[config.mk]
export PLATFORM = ihp-sg13g2
export DESIGN_NAME = seq_arith_unit_flat
export DESIGN_NICKNAME = d
export VERILOG_FILES = /design/src/rtl/arith_pkg.sv /design/src/rtl/seq_arith_unit_if.sv /design/src/rtl/addsub_w.sv /design/src/rtl/seq_arith_unit.sv /design/src/flat_wrapper.sv
export SDC_FILE = /design/constraint.sdc
export NUM_CORES = 1
export LEC_CHECK = 0
export ABC_AREA = 1
export BUFFER_PORTS_ARGS = -buffer_cell sg13g2_buf_4
export CORE_UTILIZATION = 60
export CTS_CLUSTER_SIZE = 6
export DETAILED_ROUTE_END_ITERATION = 7
export GPL_TIMING_DRIVEN = 0
export PLACE_DENSITY = 0.9
export SETUP_SLACK_MARGIN = 0.02
export SYNTH_ARGS = -nofsm -noshare
export SYNTH_HDL_FRONTEND = slang
export SYNTH_SLANG_ARGS = --single-unit
[constraint.sdc]
create_clock -name clk -period 2.55 [get_ports clk]
set_input_delay 0.255 -clock clk [delete_from_list [all_inputs] [get_ports clk]]
set_output_delay 0.255 -clock clk [all_outputs]
set_load 0.01 [all_outputs]
[src/rtl/arith_pkg.sv]
// rtl/arith_pkg.sv - op encodings and FSM states for seq_arith_unit
package arith_pkg;

  localparam logic [1:0] OP_ADD = 2'b00;
  localparam logic [1:0] OP_SUB = 2'b01;
  localparam logic [1:0] OP_MUL = 2'b10;
  localparam logic [1:0] OP_DIV = 2'b11;

  typedef enum logic [2:0] {
    IDLE = 3'd0,
    LOAD = 3'd1,
    RUN  = 3'd2,
    FIX  = 3'd3,
    DONE = 3'd4
  } state_e;

endpackage

[src/rtl/seq_arith_unit_if.sv]
// rtl/seq_arith_unit_if.sv - start/done operand and result bundle for seq_arith_unit
interface seq_arith_unit_if #(parameter int W = 8);

  logic           start;
  logic [1:0]     op;
  logic [W-1:0]   a;
  logic [W-1:0]   b;
  logic           busy;
  logic           done;
  logic [2*W-1:0] z;
  logic           ovf;
  logic           div_by_zero;

  modport master (output start, op, a, b, input busy, done, z, ovf, div_by_zero);
  modport slave  (input start, op, a, b, output busy, done, z, ovf, div_by_zero);

endinterface

[src/rtl/addsub_w.sv]
// rtl/addsub_w.sv - W+1 bit adder/subtractor shared by add/sub, Booth and divide steps
module addsub_w #(
  parameter int W = 8
) (
  input  logic [W:0] x,
  input  logic [W:0] y,
  input  logic       sub,
  output logic [W:0] sum,
  output logic       carry
);

  logic [W+1:0] full;

  // carry is the unsigned no-borrow flag when subtracting
  assign full         = {1'b0, x} + {1'b0, (sub ? ~y : y)} + {{(W+1){1'b0}}, sub};
  assign {carry, sum} = full;

endmodule

[src/rtl/seq_arith_unit.sv]
// rtl/seq_arith_unit.sv - self-sequencing add/sub/Booth mul/restoring div unit
// Define SIGNED_DIV_EN for signed divide with a sign-fix state after RUN.
module seq_arith_unit
  import arith_pkg::*;
#(
  parameter int W = 8
) (
  input  logic             clk,
  input  logic             rst,
  seq_arith_unit_if.slave  bus
);

  localparam int CNT_W = $clog2(W) + 1;

  state_e           state, state_nx;
  logic             busy_c, done_c, accept;
  logic [1:0]       op_q;
  logic [W-1:0]     a_q, b_q;
  logic [W-1:0]     acc, qr, m;
  logic             qm1;
  logic [CNT_W-1:0] cnt;
  logic [2*W-1:0]   z_q;
  logic             ovf_q, dbz_q;

  logic [W:0]       add_x, add_y, add_sum;
  logic             add_sub, add_carry;
  logic [W-1:0]     acc_nx, qr_nx;
  logic             qm1_nx;
  logic [W-1:0]     div_q0, div_m0;

  assign accept = bus.start && (state == IDLE || state == DONE);

  addsub_w #(.W(W)) u_addsub (
    .x     (add_x),
    .y     (add_y),
    .sub   (add_sub),
    .sum   (add_sum),
    .carry (add_carry)
  );

  // Outside RUN the adder serves the single-cycle add/sub on live inputs
  always_comb begin
    add_x   = '0;
    add_y   = '0;
    add_sub = 1'b0;
    if (state == RUN) begin
      if (op_q == OP_MUL) begin
        add_x   = {acc[W-1], acc};
        add_y   = (qr[0] ^ qm1) ? {m[W-1], m} : '0;
        add_sub = qr[0] & ~qm1;
      end else begin
        add_x   = {acc, qr[W-1]};
        add_y   = {1'b0, m};
        add_sub = 1'b1;
      end
    end else begin
      add_x   = {bus.a[W-1], bus.a};
      add_y   = {bus.b[W-1], bus.b};
      add_sub = bus.op[0];
    end
  end

  always_comb begin
    acc_nx = acc;
    qr_nx  = qr;
    qm1_nx = qm1;
    if (op_q == OP_MUL) begin
      acc_nx = add_sum[W:1];
      qr_nx  = {add_sum[0], qr[W-1:1]};
      qm1_nx = qr[0];
    end else if (add_carry) begin
      acc_nx = add_sum[W-1:0];
      qr_nx  = {qr[W-2:0], 1'b1};
    end else begin
      acc_nx = {acc[W-2:0], qr[W-1]};
      qr_nx  = {qr[W-2:0], 1'b0};
    end
  end

`ifdef SIGNED_DIV_EN
  logic [W-1:0] fix_q, fix_r;
  logic         div_ovf;

  assign div_q0  = a_q[W-1] ? (~a_q + W'(1)) : a_q;
  assign div_m0  = b_q[W-1] ? (~b_q + W'(1)) : b_q;
  // quotient sign follows the operand signs, remainder follows the dividend
  assign fix_q   = (a_q[W-1] ^ b_q[W-1]) ? (~qr + W'(1)) : qr;
  assign fix_r   = a_q[W-1] ? (~acc + W'(1)) : acc;
  assign div_ovf = (a_q == {1'b1, {(W-1){1'b0}}}) && (&b_q);
`else
  assign div_q0 = a_q;
  assign div_m0 = b_q;
`endif

  always_ff @(posedge clk) begin
    if (!rst) state <= IDLE;
    else      state <= state_nx;
  end

  always_comb begin
    state_nx = state;
    busy_c   = 1'b0;
    done_c   = 1'b0;
    case (state)
      IDLE, DONE: begin
        done_c = (state == DONE);
        if (accept) state_nx = bus.op[1] ? LOAD : DONE;
        else        state_nx = IDLE;
      end
      LOAD: begin
        busy_c   = 1'b1;
        state_nx = (op_q == OP_DIV && b_q == '0) ? DONE : RUN;
      end
      RUN: begin
        busy_c = 1'b1;
        if (cnt == CNT_W'(W - 1)) begin
`ifdef SIGNED_DIV_EN
          state_nx = (op_q == OP_DIV) ? FIX : DONE;
`else
          state_nx = DONE;
`endif
        end
      end
      FIX: begin
        busy_c   = 1'b1;
        state_nx = DONE;
      end
      default: state_nx = IDLE;
    endcase
  end

  always_ff @(posedge clk) begin
    if (!rst) begin
      op_q  <= OP_ADD;
      a_q   <= '0;
      b_q   <= '0;
      acc   <= '0;
      qr    <= '0;
      m     <= '0;
      qm1   <= 1'b0;
      cnt   <= '0;
      z_q   <= '0;
      ovf_q <= 1'b0;
      dbz_q <= 1'b0;
    end else begin
      case (state)
        IDLE, DONE: begin
          if (accept) begin
            a_q   <= bus.a;
            b_q   <= bus.b;
            op_q  <= bus.op;
            ovf_q <= 1'b0;
            dbz_q <= 1'b0;
            if (!bus.op[1]) begin
              z_q   <= {{(W-1){add_sum[W]}}, add_sum};
              ovf_q <= add_sum[W] ^ add_sum[W-1];
            end
          end
        end
        LOAD: begin
          acc <= '0;
          qm1 <= 1'b0;
          cnt <= '0;
          if (op_q == OP_MUL) begin
            qr <= b_q;
            m  <= a_q;
          end else begin
            qr <= div_q0;
            m  <= div_m0;
            if (b_q == '0) begin
              z_q   <= {a_q, {W{1'b1}}};
              dbz_q <= 1'b1;
            end
          end
        end
        RUN: begin
          acc <= acc_nx;
          qr  <= qr_nx;
          qm1 <= qm1_nx;
          cnt <= cnt + CNT_W'(1);
          if (state_nx == DONE) z_q <= {acc_nx, qr_nx};
        end
`ifdef SIGNED_DIV_EN
        FIX: begin
          acc   <= fix_r;
          qr    <= fix_q;
          z_q   <= {fix_r, fix_q};
          ovf_q <= div_ovf;
        end
`endif
        default: ;
      endcase
    end
  end

  assign bus.busy        = busy_c;
  assign bus.done        = done_c;
  assign bus.z           = z_q;
  assign bus.ovf         = ovf_q;
  assign bus.div_by_zero = dbz_q;

endmodule

[src/flat_wrapper.sv]
// flat-port wrapper written by rule: the top's interface ports become plain ports
module seq_arith_unit_flat import arith_pkg::*;
#(
  parameter int W = 8
)
  (clk, rst, bus_start, bus_op, bus_a, bus_b, bus_busy, bus_done, bus_z, bus_ovf, bus_div_by_zero);
  seq_arith_unit_if #(.W(W)) bus_i ();
  input  logic clk;
  input  logic rst;
  input wire logic [$bits(bus_i.start)-1:0] bus_start;
  input wire logic [$bits(bus_i.op)-1:0] bus_op;
  input wire logic [$bits(bus_i.a)-1:0] bus_a;
  input wire logic [$bits(bus_i.b)-1:0] bus_b;
  output wire logic [$bits(bus_i.busy)-1:0] bus_busy;
  output wire logic [$bits(bus_i.done)-1:0] bus_done;
  output wire logic [$bits(bus_i.z)-1:0] bus_z;
  output wire logic [$bits(bus_i.ovf)-1:0] bus_ovf;
  output wire logic [$bits(bus_i.div_by_zero)-1:0] bus_div_by_zero;
  assign bus_i.start = bus_start;
  assign bus_i.op = bus_op;
  assign bus_i.a = bus_a;
  assign bus_i.b = bus_b;
  assign bus_busy = bus_i.busy;
  assign bus_done = bus_i.done;
  assign bus_z = bus_i.z;
  assign bus_ovf = bus_i.ovf;
  assign bus_div_by_zero = bus_i.div_by_zero;
  seq_arith_unit #(.W(W)) u_core (.clk(clk), .rst(rst), .bus(bus_i));
endmodule
Word-level counts from Yosys, hierarchy flattened
Cells that the tools add are included.
{"block": "totals", "inputBits": 21, "wordCells": 85, "regBits": 68}
{"block": "op_classes", "eq_ne": 14, "mux": 37, "n_bitwise": 5, "n_addsub": 3, "n_reduce_logical": 14}
{"op": "$mux 16", "count": 5}
{"op": "$mux 8", "count": 6}
{"op": "$pmux 16 s3", "count": 1}
{"op": "$mux 9", "count": 5}
{"op": "$pmux 8 s2", "count": 2}
{"op": "$mux 3", "count": 4}
{"op": "$pmux 3 s4", "count": 1}
{"op": "$add 10x1->10", "count": 1}
{"op": "$add 9x9->10", "count": 1}
{"op": "$mux 1", "count": 10}
{"op": "$not 9->9", "count": 1}
{"op": "$logic_not 8->1", "count": 1}
{"op": "$ne 2x2->1 const B", "count": 4}
{"op": "$pmux 4 s2", "count": 1}
{"op": "$eq 3x2->1 const B", "count": 2}
{"op": "$eq 3x3->1 const B", "count": 2}
{"op": "$reduce_and 6->1", "count": 1}
{"op": "$add 4x1->4 const B", "count": 1}
{"op": "$eq 2x2->1 const B", "count": 2}
{"op": "$eq 4x3->1 const B", "count": 1}
{"op": "$ne 2x1->1 const B", "count": 2}
{"op": "$pmux 1 s2", "count": 2}
{"op": "$reduce_and 2->1", "count": 2}
{"op": "$reduce_and 4->1", "count": 1}
{"op": "11 further kinds", "count": 14}

Longest topological paths before layout
Gate-level depths: netlist of run 1.
{"block": "depth", "word_depth": 12, "ltp_mapped": 25, "ltp_nobuf": 24}

Hierarchy
From an unflattened synthesis of run 1, not the netlist that was laid out.
{"block": "hier_totals", "hier_cells": 621, "hier_area_um2": 8285.9}
{"module": "seq_arith_unit", "area_per_inst_um2": 7616.4, "cells_each": 563, "seq_area_each_um2": 3331.2, "instances": 1}
{"module": "addsub_w", "area_per_inst_um2": 669.5, "cells_each": 58, "seq_area_each_um2": 0.0, "instances": 1}

Worst setup path after synthesis of run 1
OpenSTA, ideal clock, no wires.
{"block": "synth_timing", "kind": "flip-flop to flip-flop", "startpoint": "register u_core.op_q[1]", "endpoint": "register u_core.acc[2]", "setup_ns": 0.118, "path_slack_ns": 0.603, "path_stages_with_launch": 25, "t_arrival_ns": 1.829, "n_path_buf": 1, "required_ns": 2.432, "cell_sequence": "dfrbpq_1 inv_2 nor2_2 nand2_1 nand2_1 nand2_2 inv_4 nand2_2 nand3_1 a21oi_2 o21ai_1 nand2_1 nand2_2 nand2_2 nand3_1 nand3_1 nand2_2 nand3_1 buf_8 nand2_2 nand2_1 nand3_1 nand2_2 nor2b_1 nor2b_1"}
{"block": "synth_between", "elab_chain_cells": 10, "word_cells_on_any_way": 14, "cone_classes": "2 x add/sub; 1 x eq/ne; 10 x mux; 1 x bitwise"}
{"item": "from (decl)", "line": "seq_arith_unit.sv:17", "source": "logic [1:0] op_q;"}
{"item": "from (signal assigned)", "line": "seq_arith_unit.sv:151", "source": "op_q <= bus.op;"}
{"item": "$eq 2x2->1 *", "line": "seq_arith_unit.sv:47, seq_arith_unit.sv:67"}
{"item": "$mux 9", "line": "seq_arith_unit.sv:47", "source": "if (op_q == OP_MUL) begin"}
{"item": "$mux 9", "line": "seq_arith_unit.sv:46", "source": "if (state == RUN) begin"}
{"item": "$not 9->9", "line": "addsub_w.sv:15", "source": "assign full = {1'b0, x} + {1'b0, (sub ? ~y : y)} + {{(W+1){1'b0}}, sub};"}
{"item": "$mux 9", "line": "addsub_w.sv:15"}
{"item": "$add 9x9->10", "line": "addsub_w.sv:15"}
{"item": "$add 10x1->10", "line": "addsub_w.sv:15"}
{"item": "$mux 8", "line": "seq_arith_unit.sv:71", "source": "end else if (add_carry) begin"}
{"item": "$mux 8 *", "line": "seq_arith_unit.sv:67", "source": "if (op_q == OP_MUL) begin"}
{"item": "$pmux 8 s2 *", "line": "seq_arith_unit.sv:146", "source": "case (state)"}
{"item": "to (signal assigned)", "line": "seq_arith_unit.sv:177", "source": "acc <= acc_nx;"}
{"item": "to (decl)", "line": "seq_arith_unit.sv:19", "source": "logic [W-1:0] acc, qr, m;"}
Every way passes the cells marked *; elsewhere a longest branch is shown, timed or not.
A chain may end at the register's enable or synchronous reset.

Worst setup path after layout of run 1
{"block": "layout_timing", "startpoint": "register u_core.op_q[0]", "endpoint": "register u_core.z_q[10] (netlist: u_core.bus.z[10])"}
{"block": "layout_between", "elab_chain_cells": 11, "word_cells_on_any_way": 25, "cone_classes": "2 x add/sub; 5 x eq/ne; 15 x mux; 1 x bitwise; 2 x reduce/logical"}
{"item": "$eq 2x2->1", "line": "seq_arith_unit.sv:47, seq_arith_unit.sv:67, seq_arith_unit.sv:164"}
{"item": "$mux 9", "line": "seq_arith_unit.sv:47"}
{"item": "$mux 9", "line": "seq_arith_unit.sv:46"}
{"item": "$not 9->9", "line": "addsub_w.sv:15"}
{"item": "$mux 9", "line": "addsub_w.sv:15"}
{"item": "$add 9x9->10", "line": "addsub_w.sv:15"}
{"item": "$add 10x1->10", "line": "addsub_w.sv:15"}
{"item": "$mux 8", "line": "seq_arith_unit.sv:71"}
{"item": "$mux 8", "line": "seq_arith_unit.sv:67"}
{"item": "$mux 16", "line": "seq_arith_unit.sv:181", "source": "if (state_nx == DONE) z_q <= {acc_nx, qr_nx};"}
{"item": "$pmux 16 s3", "line": "seq_arith_unit.sv:146"}
{"item": "to (signal assigned)", "line": "seq_arith_unit.sv:155", "source": "z_q <= {{(W-1){add_sum[W]}}, add_sum};"}
{"item": "to (signal assigned)", "line": "seq_arith_unit.sv:171", "source": "z_q <= {a_q, {W{1'b1}}};"}
{"item": "to (signal assigned)", "line": "seq_arith_unit.sv:181"}
{"item": "to (decl)", "line": "seq_arith_unit.sv:22", "source": "logic [2*W-1:0] z_q;"}
Parallel ways exist; a longest one is shown, timed or not. The select of a mux whose other input is x is not followed.

==> impl_metrics.sql, run 1 <==
INSERT INTO impl_metrics (metric_group, metric, value, unit) VALUES
('global_routing', 'antenna_found_initial', '0', ''),
('finish', 'antenna_diode_instance_count', '0', ''),
('power_and_ir_drop', 'totalPowerFinal', '3.07', 'mW'),
('critical_path', 'r2r.worst_path.cells', '25', ''),
('clock_network', 'cts.htree.levels', '4', ''),
('critical_path', 'crit_slowest_cell', 'sg13g2_dfrbpq_1', ''),
('synth', 'yosysWarningCount', '1', ''),
('critical_path', 'setup.worst_path.end_class', 'register', ''),
('hold_path', 'hp-class', 'input port to register', ''),
('clock_network', 'clk-insertion-delay-late', '340', 'ps'),
('sta', 'fmax', '387', 'MHz'),
('clock_network', 'clk_pin_slew', '30', 'ps'),
('finish', 'layout_common_cells', '104 x sg13g2_nand2_1, 82 x sg13g2_buf_1, 71 x sg13g2_inv_1, 68 x sg13g2_tiehi, 67 x sg13g2_a21oi_1', ''),
('power_and_ir_drop', 'power_switching', '776', 'µW'),
('power_and_ir_drop', 'internal_power', '2.29', 'mW'),
('sta', 'share_of_the_clock_period_used_by_the_worst_path_after_layout', '101', '%'),
('synth', 'mapped_area', '0.00783', 'mm²'),
('finish', 'final_net_count', '806', ''),
('power_and_ir_drop', 'worst_ir_drop_vdd', '8210', 'µV'),
('global_routing', 'grt_pass1_vias', '4499', ''),
('global_routing', 'global_route.usage.metal4', '0.931', '%'),
('power_and_ir_drop', 'power_leakage', '226', 'nW'),
('die', 'core_area', '0.0125', 'mm²'),
('sta', 'final_hold_viol_count', '0', ''),
('status', 'outcome', 'finished with violations', ''),
('critical_path', 'critical_register_to_register_path_startpoint', 'u_core.op_q[0]$_SDFFE_PN0P_', ''),
('placement', 'port_buffers', '39', ''),
('global_routing', 'grt_first_pass_wirelength', '31700', 'µm'),
('critical_path', 'startpoint', 'u_core.op_q[0]$_SDFFE_PN0P_', ''),
('critical_path', 'crit_path_max_incr_delay', '200', 'ps'),
('status', 'violations_in_the_final_reports', 'fanout limit, setup timing', ''),
('power_and_ir_drop', 'share_clk_of_total_power', '26.3', '%'),
('placement', 'gp_congestion', '0.520', ''),
('sta', 'fin_ws', '-32.9', 'ps'),
('synth', 'netlist-cell-type-count', '31', ''),
('routing', 'routed_via_density', '6.58', ''),
('critical_path', 'path_class', 'register to register', ''),
('critical_path', 'rrSetupSlack', '-30', 'ps'),
('die', 'tapCellCount', '0', ''),
('synth', 'synth_instances', '596', ''),
('global_routing', 'grt_util_metal2', '32.1', '%'),
('die', 'rows', '29', ''),
('global_routing', 'grt_most_used_layer', 'Metal2', ''),
('sta', 'worst_clock_skew', '12.4', 'ps'),
('clock_network', 'tritoncts', 'built', ''),
('global_routing', 'grt.total_usage', '13.0', '%'),
('placement', 'dp.final_hpwl', '16300', 'µm'),
('sta', 'period_minus_slack', '2580', 'ps'),
('sta', 'final_max_slew_viol_count', '0', ''),
('flow_run', 'cap_viol_max_count', '0', ''),
('finish', 'mostFrequentLayoutCell', 'sg13g2_nand2_1', ''),
('power_and_ir_drop', 'p_per_area', '309', 'mW/mm²'),
('critical_path', 'worst_path_most_repeated_cell', 'sg13g2_nand2_2', ''),
('synth', 'ys_seq_area_share', '42.5', '%'),
('sta', 'fanout_violations', '1', ''),
('critical_path', 'timing.critical_path.fanout_max', '8', ''),
('synth', 'mean_area_per_synthesized_cell', '13.1', 'µm²'),
('routing', 'ant_nets', '0', ''),
('routing', 'remaining_design_rule_violation_count', '0', ''),
('sta', 'setup-tns-final', '-130', 'ps'),
('clock_network', 'cts_buffer_depth', '2', ''),
('critical_path', 'setup.worst_path.end', 'u_core.bus.z[10]$_SDFFE_PN0P_', ''),
('routing', 'drtPass1Iterations', '5', ''),
('sta', 'worst_slew_margin_rel', '86.7', '%'),
('critical_path', 'setup.worst_path.start_class', 'register', ''),
('clock_network', 'cts_made_buffers', '17', ''),
('clock_network', 'clk_root_buffer_cell', 'sg13g2_buf_4', ''),
('clock_network', 'clock_net_sink_count', '68', ''),
('die', 'die_wd', '149', 'µm'),
('routing', 'routed-via-count', '5235', ''),
('sta', 'finalSetupViolCount', '7', '');
[cell type report]
| class | count | area share (%) |
|---|---|---|
| tie cells | 68 | 4.97 |
| clock inverters | 12 | 0.657 |
| inverters | 64 | 3.63 |
| clock buffers | 17 | 3.94 |
| repair buffers | 103 | 11.1 |
| flip-flops and latches | 68 | 33.6 |
| multi-input cells | 432 | 39.4 |
| plain buffers | 31 | 2.76 |
[synth_stat cells]
| cell type | n | share of area, % |
|---|---|---|
| sg13g2_nor2b_1 | 23 | 2.7 |
| sg13g2_nand2_2 | 17 | 2.4 |
| sg13g2_a221oi_1 | 6 | 1.1 |
| sg13g2_xnor2_1 | 14 | 2.6 |
| sg13g2_inv_2 | 4 | 0.37 |
| sg13g2_nor3_1 | 9 | 1.0 |
| sg13g2_or2_1 | 1 | 0.12 |
| sg13g2_a21oi_2 | 4 | 0.74 |
| sg13g2_inv_4 | 1 | 0.14 |
| sg13g2_nor2_2 | 3 | 0.42 |
| sg13g2_a21o_1 | 1 | 0.16 |
| sg13g2_buf_1 | 26 | 2.4 |
| sg13g2_a22oi_1 | 12 | 1.7 |
| sg13g2_inv_1 | 59 | 4.1 |
| sg13g2_nand2_1 | 107 | 9.9 |
| sg13g2_nand4_1 | 1 | 0.14 |
| sg13g2_nand3_1 | 43 | 5.0 |
| sg13g2_nor2b_2 | 1 | 0.16 |
| sg13g2_buf_8 | 1 | 0.30 |
| sg13g2_nor4_1 | 1 | 0.14 |
| sg13g2_nand2b_1 | 13 | 1.5 |
| sg13g2_nor2_1 | 39 | 3.6 |
| sg13g2_o21ai_1 | 64 | 7.4 |
| sg13g2_and3_1 | 1 | 0.16 |
| sg13g2_and2_1 | 1 | 0.12 |
| sg13g2_buf_2 | 2 | 0.23 |
| sg13g2_dfrbpq_1 | 68 | 43 |
| sg13g2_a21oi_1 | 68 | 7.9 |
| sg13g2_buf_4 | 2 | 0.37 |
| sg13g2_tiehi | 1 | 0.093 |
| sg13g2_xor2_1 | 3 | 0.56 |
[flip-flops by register name (all words and copies together) (netlist names)]
signal	flops
u_core.bus.z	16
u_core.op_q	2
u_core.qr	8
u_core.a_q	8
u_core.cnt	4
u_core.bus.ovf	1
u_core.b_q	8
u_core.qm1	1
u_core.acc	8
u_core.m	8
u_core.bus.div_by_zero	1
u_core.state	3
[logic make-up (layout without fill, tap and decap cells)]
| logic type | Yosys count | count (layout) | share of synthesized area [%] |
|---|---|---|---|
| DFF | 68 | 68 | 42.5 |
| xor gates and xnor gates | 17 | 17 | 3.15 |
| buffers and inverters | 95 | 227 | 7.92 |
| and+or+nand+nor | 260 | 260 | 27.3 |
| other | 1 | 68 | 0.0927 |
| AOI/OAI and AO/OA | 155 | 155 | 19.0 |
[per-layer routing]
metal   routed length, µm  up-vias
Metal3               9090      525
Metal1                  -     2335
Metal5                407        -
Metal4               3700       53
Metal2               9320     2322
[metrics by stage]
step | setup slack, ps | hold WS [ps] | util, % | cells | cell area (µm²)
finish | -32.9 | 107 | 79.7 | 795 | 9940
global route | -148 | 76.7 | 79.7 | 795 | 9940
CTS | 30.1 | 103 | 77.0 | 763 | 9610
detailed placement | -227 | 302 | 73.0 | 732 | 9100
global placement | 271 | 296 | 71.2 | 702 | 8890
floorplan | 603 | 277 | - | 663 | 8320
[power by group through the flow]
stage / clock network (mW) / registers (mW) / logic, mW
5_1_grt: 0.862 / 1.59 / 0.714
3_3_place_gp: 0 / 1.60 / 0.530
3_5_place_dp: 0 / 1.60 / 0.572
6_report: 0.808 / 1.59 / 0.670
2_1_floorplan: 0 / 1.60 / 0.362
4_1_cts: 0.812 / 1.59 / 0.583
[worst reg2reg max path, stage delays in order, from the launching register on]
cell and delay, ps:
sg13g2_dfrbpq_1 200, sg13g2_inv_1 80, sg13g2_nand2_2 70, sg13g2_buf_2 120, sg13g2_buf_4 130, sg13g2_nand2_1 100, sg13g2_a21oi_2 120, sg13g2_nand2_1 80
sg13g2_nand2_1 90, sg13g2_a21oi_2 90, sg13g2_o21ai_1 190, sg13g2_nand2_1 130, sg13g2_nand2_2 60, sg13g2_nand2_2 60, sg13g2_nand3_1 60, sg13g2_nand3_1 140
sg13g2_nand2_2 70, sg13g2_nand3_1 110, sg13g2_buf_8 120, sg13g2_nand2_2 40, sg13g2_buf_8 90, sg13g2_nand2_1 60, sg13g2_nand3_1 70, sg13g2_nand2_2 90
sg13g2_nor2b_2 60, sg13g2_nor2b_1 40
[repair_timing]
item | in CTS | in global routing
setup endpoints to repair | 26 | 26
pin swaps | 2 | 15
resized for setup | 7 | 23
setup buffers | 2 | 32
cloned | 0 | 0
[how the worst min path moves through the flow]
| stage | startpoint | end | slack (ps) | cells past startpoint |
|---|---|---|---|---|
| after floorplan | u_core.cnt[0]$_SDFFE_PN0P_ | u_core.cnt[0]$_SDFFE_PN0P_ | 280 | 1 |
| after global placement | u_core.m[2]$_SDFFE_PN0P_ | u_core.m[2]$_SDFFE_PN0P_ | 300 | 2 |
| after detailed placement | u_core.m[3]$_SDFFE_PN0P_ | u_core.m[3]$_SDFFE_PN0P_ | 300 | 2 |
| after CTS | bus_op[1] | u_core.state[0]$_SDFF_PN0_ | 100 | 3 |
| after global routing | bus_op[1] | u_core.state[0]$_SDFF_PN0_ | 80 | 3 |
| final | bus_op[1] | u_core.state[0]$_SDFF_PN0_ | 110 | 3 |
(Power assumes the default switching activity.)
==> run 2: changes to the inputs <==
Settings changed: RECOVER_POWER from default to 50.
==> run 2 against run 1 <==
  * The run still ends with fanout limit, setup timing unresolved
  * Sequential cell count unchanged
  * Clock power about the same
  * Critical path depth unchanged
  * Maximum frequency down 0.13%
  * Wire length down 0.29%
  * First-iteration DRC count up 3.3%
  * Critical endpoint unchanged
==> impl_metrics.sql, run 2 (same netlist as run 1, synthesis figures left out) <==
INSERT INTO impl_metrics (metric_group, metric, value, unit) VALUES
('status', 'outcome', 'finished with violations', ''),
('status', 'violations_in_the_final_reports', 'fanout limit, setup timing', ''),
('finish', 'final_net_count', '806', ''),
('power_and_ir_drop', 'power_leakage', '224', 'nW'),
('finish', 'largest_reg_flops', '16', ''),
('critical_path', 'required', '2770', 'ps'),
('clock_network', 'clk_pin_slew', '30', 'ps'),
('die', 'core_area', '0.0125', 'mm²'),
('power_and_ir_drop', 'p_per_area', '308', 'mW/mm²'),
('finish', 'layout_common_cells', '104 x sg13g2_nand2_1, 87 x sg13g2_buf_1, 71 x sg13g2_inv_1, 68 x sg13g2_tiehi, 67 x sg13g2_a21oi_1', ''),
('routing', 'routed_via_density', '6.57', ''),
('finish', 'area.growth.synth_to_final', '26.4', '%'),
('sta', 'worst_slew_margin_rel', '87.3', '%'),
('sta', 'finalSetupViolCount', '7', ''),
('sta', 'whs', '111', 'ps'),
('routing', 'routed_wl', '22400', 'µm'),
('global_routing', 'grt_overflow', '0', ''),
('clock_network', 'cts_buffer_depth', '2', ''),
('power_and_ir_drop', 'share_clk_of_total_power', '26.4', '%'),
('finish', 'post-route-cell-area', '0.00990', 'mm²'),
('power_and_ir_drop', 'power_switching', '770', 'µW'),
('power_and_ir_drop', 'worst_ir_drop_vdd', '4900', 'µV'),
('finish', 'multi_input_comb_area', '0.00392', 'mm²'),
('critical_path', 'timing.critical_path.fanout_max', '8', ''),
('clock_network', 'cts_hold_buffers', '0', ''),
('sta', 'fin_ws', '-36.1', 'ps'),
('sta', 'share_of_the_clock_period_used_by_the_worst_path_after_layout', '101', '%'),
('die', 'tapCellCount', '0', ''),
('power_and_ir_drop', 'internal_power', '2.28', 'mW'),
('critical_path', 'setup.worst_path.end_class', 'register', ''),
('sta', 'fmax', '387', 'MHz'),
('clock_network', 'clock_net_sink_count', '68', ''),
('sta', 'final_max_slew_viol_count', '0', ''),
('critical_path', 'startpoint', 'u_core.op_q[0]$_SDFFE_PN0P_', ''),
('global_routing', 'antenna_found_initial', '0', ''),
('sta', 'worst_clock_skew', '4.35', 'ps'),
('placement', 'placed_cell_area', '0.00910', 'mm²'),
('power_and_ir_drop', 'fraction_of_power_consumed_by_sequential_logic', '52.0', '%'),
('hold_path', 'worstHoldStart', 'bus_op[1]', ''),
('placement', 'detailedPlace.worstSlack', '-227', 'ps'),
('clock_network', 'cts_made_buffers', '17', ''),
('critical_path', 'setup.worst_path.start_class', 'register', ''),
('clock_network', 'tritoncts', 'built', ''),
('hold_path', 'hp-class', 'input port to register', ''),
('power_and_ir_drop', 'share_comb_of_total_power', '21.6', '%'),
('finish', 'final.fill_count', '521', ''),
('sta', 'final_hold_viol_count', '0', ''),
('finish', 'final-seq-area', '0.00333', 'mm²'),
('clock_network', 'cts.htree.levels', '4', ''),
('placement', 'port_buffers', '39', ''),
('routing', 'avgRoutedWirePerCell', '28.2', 'µm'),
('finish', 'layout-drive-gt1-share', '11.6', '%'),
('routing', 'remaining_design_rule_violation_count', '0', ''),
('die', 'rows', '29', ''),
('critical_path', 'worst_path_most_repeated_cell', 'sg13g2_nand2_2', ''),
('flow_run', 'cap_viol_max_count', '0', ''),
('global_routing', 'grt.total_usage', '13.0', '%'),
('critical_path', 'crit_path_max_incr_delay', '200', 'ps'),
('sta', 'fanout_violations', '1', ''),
('critical_path', 'crit_slowest_cell', 'sg13g2_dfrbpq_1', ''),
('die', 'floorplan.die.height', '149', 'µm'),
('power_and_ir_drop', 'switching_part_of_the_total', '25.3', '%'),
('finish', 'mostFrequentLayoutCell', 'sg13g2_nand2_1', ''),
('routing', 'routed-via-count', '5222', ''),
('routing', 'drtIter0Drc', '723', ''),
('critical_path', 'critPathArrivalTime', '2800', 'ps'),
('die', 'count_of_boundary_i_o_pins', '41', ''),
('global_routing', 'grt_pass1_vias', '4499', ''),
('power_and_ir_drop', 'totalPowerFinal', '3.05', 'mW'),
('placement', 'gp_congestion', '0.520', ''),
('finish', 'antenna_diode_instance_count', '0', ''),
('die', 'starting_density', '62.8', '%'),
('clock_network', 'clk_root_buffer_cell', 'sg13g2_buf_4', ''),
('critical_path', 'critical_register_to_register_path_startpoint', 'u_core.op_q[0]$_SDFFE_PN0P_', ''),
('sta', 'period_minus_slack', '2590', 'ps'),
('critical_path', 'path_class', 'register to register', ''),
('die', 'die_wd', '149', 'µm'),
('global_routing', 'grt_first_pass_wirelength', '31700', 'µm'),
('clock_network', 'clk-insertion-delay-late', '340', 'ps'),
('placement', 'dp.final_hpwl', '16300', 'µm'),
('routing', 'drtPass1Iterations', '5', ''),
('die', 'die_area', '0.0223', 'mm²'),
('sta', 'worst-slew-pin-transition', '320', 'ps'),
('global_routing', 'largest_net_degree_at_the_start_of_global_routing', '17', ''),
('routing', 'ant_nets', '0', '');
[run 2: cell count changes in the layout (fill, tap and decap cells not counted)]
cell                  before  now
sg13g2_buf_1              82   87
sg13g2_dfrbpq_1           65   66
sg13g2_buf_4              44   24
sg13g2_dlygate4sd2_1       0   15
sg13g2_dfrbpq_2            3    2
[run 2: area by class of cell]
cell class | count | share of cell area (%)
inverters | 64 | 3.65
multi-input cells | 432 | 39.6
clock inverters | 12 | 0.660
clock buffers | 17 | 3.96
flip-flops and latches | 68 | 33.7
plain buffers | 31 | 2.77
tie cells | 68 | 4.99
repair buffers | 103 | 10.7
[run 2: what timing repair did]
action,CTS,global route
resized for setup,7,23
setup buffers,2,32
setup endpoints to repair,26,26
pin swaps,2,15
[run 2: power by group through the flow]
stage	Sequential, mW	Combinational [mW]	Clock (mW)
floorplan	1.60	0.362	0
global placement	1.60	0.530	0
detailed placement	1.60	0.572	0
CTS	1.59	0.583	0.812
global route	1.59	0.703	0.862
finish	1.59	0.659	0.805
[run 2: path summary, 6_finish.rpt]
check	endpoint	slack [ps]	cells past startpoint
worst max-delay path	u_core.bus.z[10]$_SDFFE_PN0P_	-40	25
worst min-delay path	u_core.state[0]$_SDFF_PN0_	110	3
worst max register to register	u_core.bus.z[10]$_SDFFE_PN0P_	-40	25
worst min register to register	u_core.bus.ovf$_SDFFE_PN0P_	320	2
[run 2: stage by stage]
step,util (%),TNS [ps],std cells
final,79.4,-126,795
after global placement,71.2,0,702
after detailed placement,73.0,-3880,732
after global routing,79.4,-2150,795
after floorplan,-,0,663
after CTS,77.0,0,763
[run 2: routing by layer]
layer   wire, µm  share of wire [%]  GRT usage, %  vias up
Metal1         -                  -             -     2336
Metal2      9330                 42          32.1     2283
Metal3      9100                 41          20.1      553
Metal4      3670                 16         0.931       50
Metal5       351                1.6        0.0487        -
[run 2: worst max-delay path: cells and delay by family, from the launching register on]
kind	cells	cell delay, ps
flip-flops	1	200
buffers and inverters	5	530
AO/OA/AOI/OAI	3	410
AND/OR/NAND/NOR	17	1330
==> run 3: changes to the inputs <==
Settings changed: PLACE_DENSITY 0.9 to 0.82.
==> run 3 against run 2 <==
  * Clock power grew 0.6%
  * Setup slack gained 190 ps
  * Sequential power is essentially flat
  * Worst hold slack lost 14 ps
  * The flow finishes with violations (fanout limit)
  * Clock skew grew 1.2 ps
  * Combinational power shrank 5.5%
==> impl_metrics.sql, run 3 (same netlist as run 1, synthesis figures left out) <==
INSERT INTO impl_metrics (metric_group, metric, value, unit) VALUES
('status', 'outcome', 'finished with violations', ''),
('status', 'violations_in_the_final_reports', 'fanout limit', ''),
('finish', 'area.growth.synth_to_final', '24.6', '%'),
('power_and_ir_drop', 'power_leakage', '224', 'nW'),
('die', 'die_wd', '149', 'µm'),
('clock_network', 'clock_net_sink_count', '68', ''),
('die', 'floorplan.die.height', '149', 'µm'),
('routing', 'remaining_design_rule_violation_count', '0', ''),
('global_routing', 'use_metal3', '20.2', '%'),
('critical_path', 'rr_endpoint', 'u_core.acc[5]$_SDFFE_PN0P_', ''),
('clock_network', 'cts_hold_buffers', '0', ''),
('finish', 'largest_reg_flops', '16', ''),
('flow_run', 'cap_viol_max_count', '0', ''),
('clock_network', 'cts_made_buffers', '17', ''),
('die', 'rows', '29', ''),
('sta', 'final_hold_viol_count', '0', ''),
('die', 'count_of_boundary_i_o_pins', '41', ''),
('power_and_ir_drop', 'totalPowerFinal', '3.02', 'mW'),
('sta', 'worst_slew_margin_rel', '87.8', '%'),
('sta', 'final_max_slew_viol_count', '0', ''),
('die', 'die_area', '0.0223', 'mm²'),
('placement', 'gp_congestion', '0.542', ''),
('sta', 'worst_clock_skew', '5.50', 'ps'),
('finish', 'antenna_diode_instance_count', '0', ''),
('sta', 'share_of_the_clock_period_used_by_the_worst_path_after_layout', '93.8', '%'),
('routing', 'drt-metal2-wl', '9070', 'µm'),
('routing', 'routed_via_density', '6.22', ''),
('finish', 'mostFrequentLayoutCell', 'sg13g2_nand2_1', ''),
('sta', 'setup-tns-final', '0', 'ps'),
('hold_path', 'worstHoldStart', 'bus_b[3]', ''),
('global_routing', 'largest_net_degree_at_the_start_of_global_routing', '17', ''),
('global_routing', 'grt_overflow', '0', ''),
('die', 'core_area', '0.0125', 'mm²'),
('placement', 'dp.final_hpwl', '16100', 'µm'),
('finish', 'final_net_count', '791', ''),
('sta', 'fmax', '418', 'MHz'),
('hold_path', 'worst_hold_path.endpoint', 'u_core.b_q[3]$_SDFFE_PN0P_', ''),
('global_routing', 'antenna_found_initial', '0', ''),
('sta', 'fanout_violations', '1', ''),
('clock_network', 'clk_root_buffer_cell', 'sg13g2_buf_4', ''),
('sta', 'finalSetupViolCount', '0', ''),
('critical_path', 'critical_register_to_register_path_startpoint', 'u_core.state[0]$_SDFF_PN0_', ''),
('finish', 'layout_common_cells', '106 x sg13g2_nand2_1, 77 x sg13g2_buf_1, 71 x sg13g2_inv_1, 68 x sg13g2_tiehi, 67 x sg13g2_a21oi_1', ''),
('sta', 'period_minus_slack', '2390', 'ps'),
('critical_path', 'critPathArrivalTime', '2600', 'ps'),
('global_routing', 'grt_first_pass_wirelength', '31300', 'µm'),
('finish', 'non_filler_instance_count_after_layout', '780', ''),
('critical_path', 'timing.critical_path.fanout_max', '8', ''),
('critical_path', 'r2r.worst_path.cells', '25', ''),
('clock_network', 'clk-insertion-delay-late', '340', 'ps'),
('finish', 'final.fill_count', '559', ''),
('placement', 'port_buffers', '39', ''),
('clock_network', 'cts_buffer_depth', '2', ''),
('power_and_ir_drop', 'worst_ir_drop_vdd', '4000', 'µV'),
('finish', 'layout-drive-gt1-share', '11.7', '%'),
('placement', 'dp_cells', '732', ''),
('die', 'starting_density', '62.8', '%'),
('critical_path', 'required', '2760', 'ps'),
('die', 'tapCellCount', '0', ''),
('critical_path', 'rrSetupSlack', '160', 'ps'),
('sta', 'worst-slew-pin-transition', '305', 'ps'),
('clock_network', 'clk_pin_slew', '30', 'ps'),
('global_routing', 'grt_util_metal2', '31.3', '%'),
('clock_network', 'cts.htree.levels', '4', ''),
('routing', 'amount_of_wire_on_metal3_after_detailed_routing', '8950', 'µm'),
('routing', 'routed_wl', '20600', 'µm'),
('hold_path', 'hold-path-cell-count', '3', ''),
('routing', 'ant_nets', '0', ''),
('global_routing', 'grt.total_usage', '12.9', '%'),
('routing', 'wl_metal4', '2370', 'µm'),
('global_routing', 'global_route.usage.metal4', '1.12', '%'),
('power_and_ir_drop', 'p_per_area', '309', 'mW/mm²'),
('routing', 'drtIter0Drc', '605', ''),
('routing', 'routed-via-count', '4849', ''),
('global_routing', 'grt_most_used_layer', 'Metal2', ''),
('global_routing', 'grt_pass1_vias', '4491', ''),
('critical_path', 'setup.worst_path.start_class', 'register', ''),
('critical_path', 'setup.worst_path.end_class', 'register', ''),
('hold_path', 'hp-class', 'input port to register', ''),
('routing', 'drtPass1Iterations', '5', ''),
('placement', 'detailedPlace.worstSlack', '-289', 'ps'),
('routing', 'avgRoutedWirePerCell', '26.4', 'µm'),
('sta', 'fin_ws', '158', 'ps'),
('critical_path', 'path_class', 'register to register', ''),
('clock_network', 'tritoncts', 'built', '');
[run 3: changes by cell type in the layout (fill, tap and decap cells not counted), moves of 2 or more]
cell                  previous run  this run
sg13g2_dlygate4sd2_1            15        10
sg13g2_buf_1                    87        77
sg13g2_nor2b_2                   5         7
sg13g2_nor2b_1                  19        17
sg13g2_nand2_2                  20        18
sg13g2_nor2_2                    6         4
sg13g2_nand2_1                 104       106
sg13g2_nor2_1                   36        38
[run 3: worst max path at each step]
stage               slack (ps)                         from                       endpoint  cells after the start
detailed placement        -290   u_core.state[2]$_SDFF_PN0_  u_core.bus.z[12]$_SDFFE_PN0P_                     24
global placement           280  u_core.op_q[1]$_SDFFE_PN0P_  u_core.bus.z[15]$_SDFFE_PN0P_                     22
global route                -8   u_core.state[0]$_SDFF_PN0_   u_core.bus.z[9]$_SDFFE_PN0P_                     23
finish                     160   u_core.state[0]$_SDFF_PN0_     u_core.acc[5]$_SDFFE_PN0P_                     25
CTS                         40   u_core.state[2]$_SDFF_PN0_  u_core.bus.z[12]$_SDFFE_PN0P_                     24
floorplan                  600  u_core.op_q[1]$_SDFFE_PN0P_     u_core.acc[2]$_SDFFE_PN0P_                     24
[run 3: where the power goes]
| group | switching, mW | internal [mW] | total [mW] |
|---|---|---|---|
| sequential | 0.0339 | 1.55 | 1.58 |
| clock | 0.322 | 0.487 | 0.810 |
| combinational | 0.393 | 0.230 | 0.623 |
| total | 0.749 | 2.27 | 3.02 |
[run 3: layout make-up]
class	count	area, µm²	share of cell area, %
Tie cell	68	494	5.06
Clock inverter	12	65.3	0.669
Buffer	31	274	2.81
Sequential cell	68	3340	34.2
Inverter	64	361	3.70
Clock buffer	17	392	4.02
Multi-Input combinational cell	432	3910	40.1
Timing Repair Buffer	88	927	9.50
[run 3: per-stage QoR]
step	utilization, %	instance area [µm²]	hold slack, ps
detailed placement	73.0	9100	298
finish	78.2	9760	97.4
CTS	77.0	9600	85.5
floorplan	-	8320	277
global placement	71.2	8890	295
global route	78.2	9760	75.7
[run 3: worst max-delay path, stage by stage, from the launching register on]
cell             delay (ps)
sg13g2_dfrbpq_2         200
sg13g2_inv_2             40
sg13g2_nand3_1           90
sg13g2_buf_4            100
sg13g2_buf_8             90
sg13g2_nand2_1           40
sg13g2_nand2_2          140
sg13g2_nand2_1          110
sg13g2_nand2_1           60
sg13g2_nand2b_1          70
sg13g2_nand2_2           60
sg13g2_o21ai_1          150
sg13g2_nand2_1          100
sg13g2_nand2_2           60
sg13g2_nand2_2           50
sg13g2_nand3_1           60
sg13g2_nand3_1          120
sg13g2_nand2_2           60
sg13g2_nand3_1          110
sg13g2_buf_8            110
sg13g2_nand2_2           50
sg13g2_buf_8             90
sg13g2_nand2_1           70
sg13g2_nand3_1           60
sg13g2_nand2_1           90
sg13g2_a21oi_1           80
[run 3: what timing repair did]
| item | CTS | global route |
|---|---|---|
| endpoints found under the hold margin | 0 | 0 |
| setup buffers | 1 | 18 |
| gates resized for setup | 8 | 20 |
| endpoints found under the setup margin | 26 | 26 |
| pin swaps | 1 | 13 |
[run 3: routing by layer]
| metal | part of all wire (%) | up-vias |
|---|---|---|
| Metal5 | 1.0 | - |
| Metal4 | 12 | 22 |
| Metal3 | 43 | 366 |
| Metal2 | 44 | 2156 |
| Metal1 | - | 2305 |
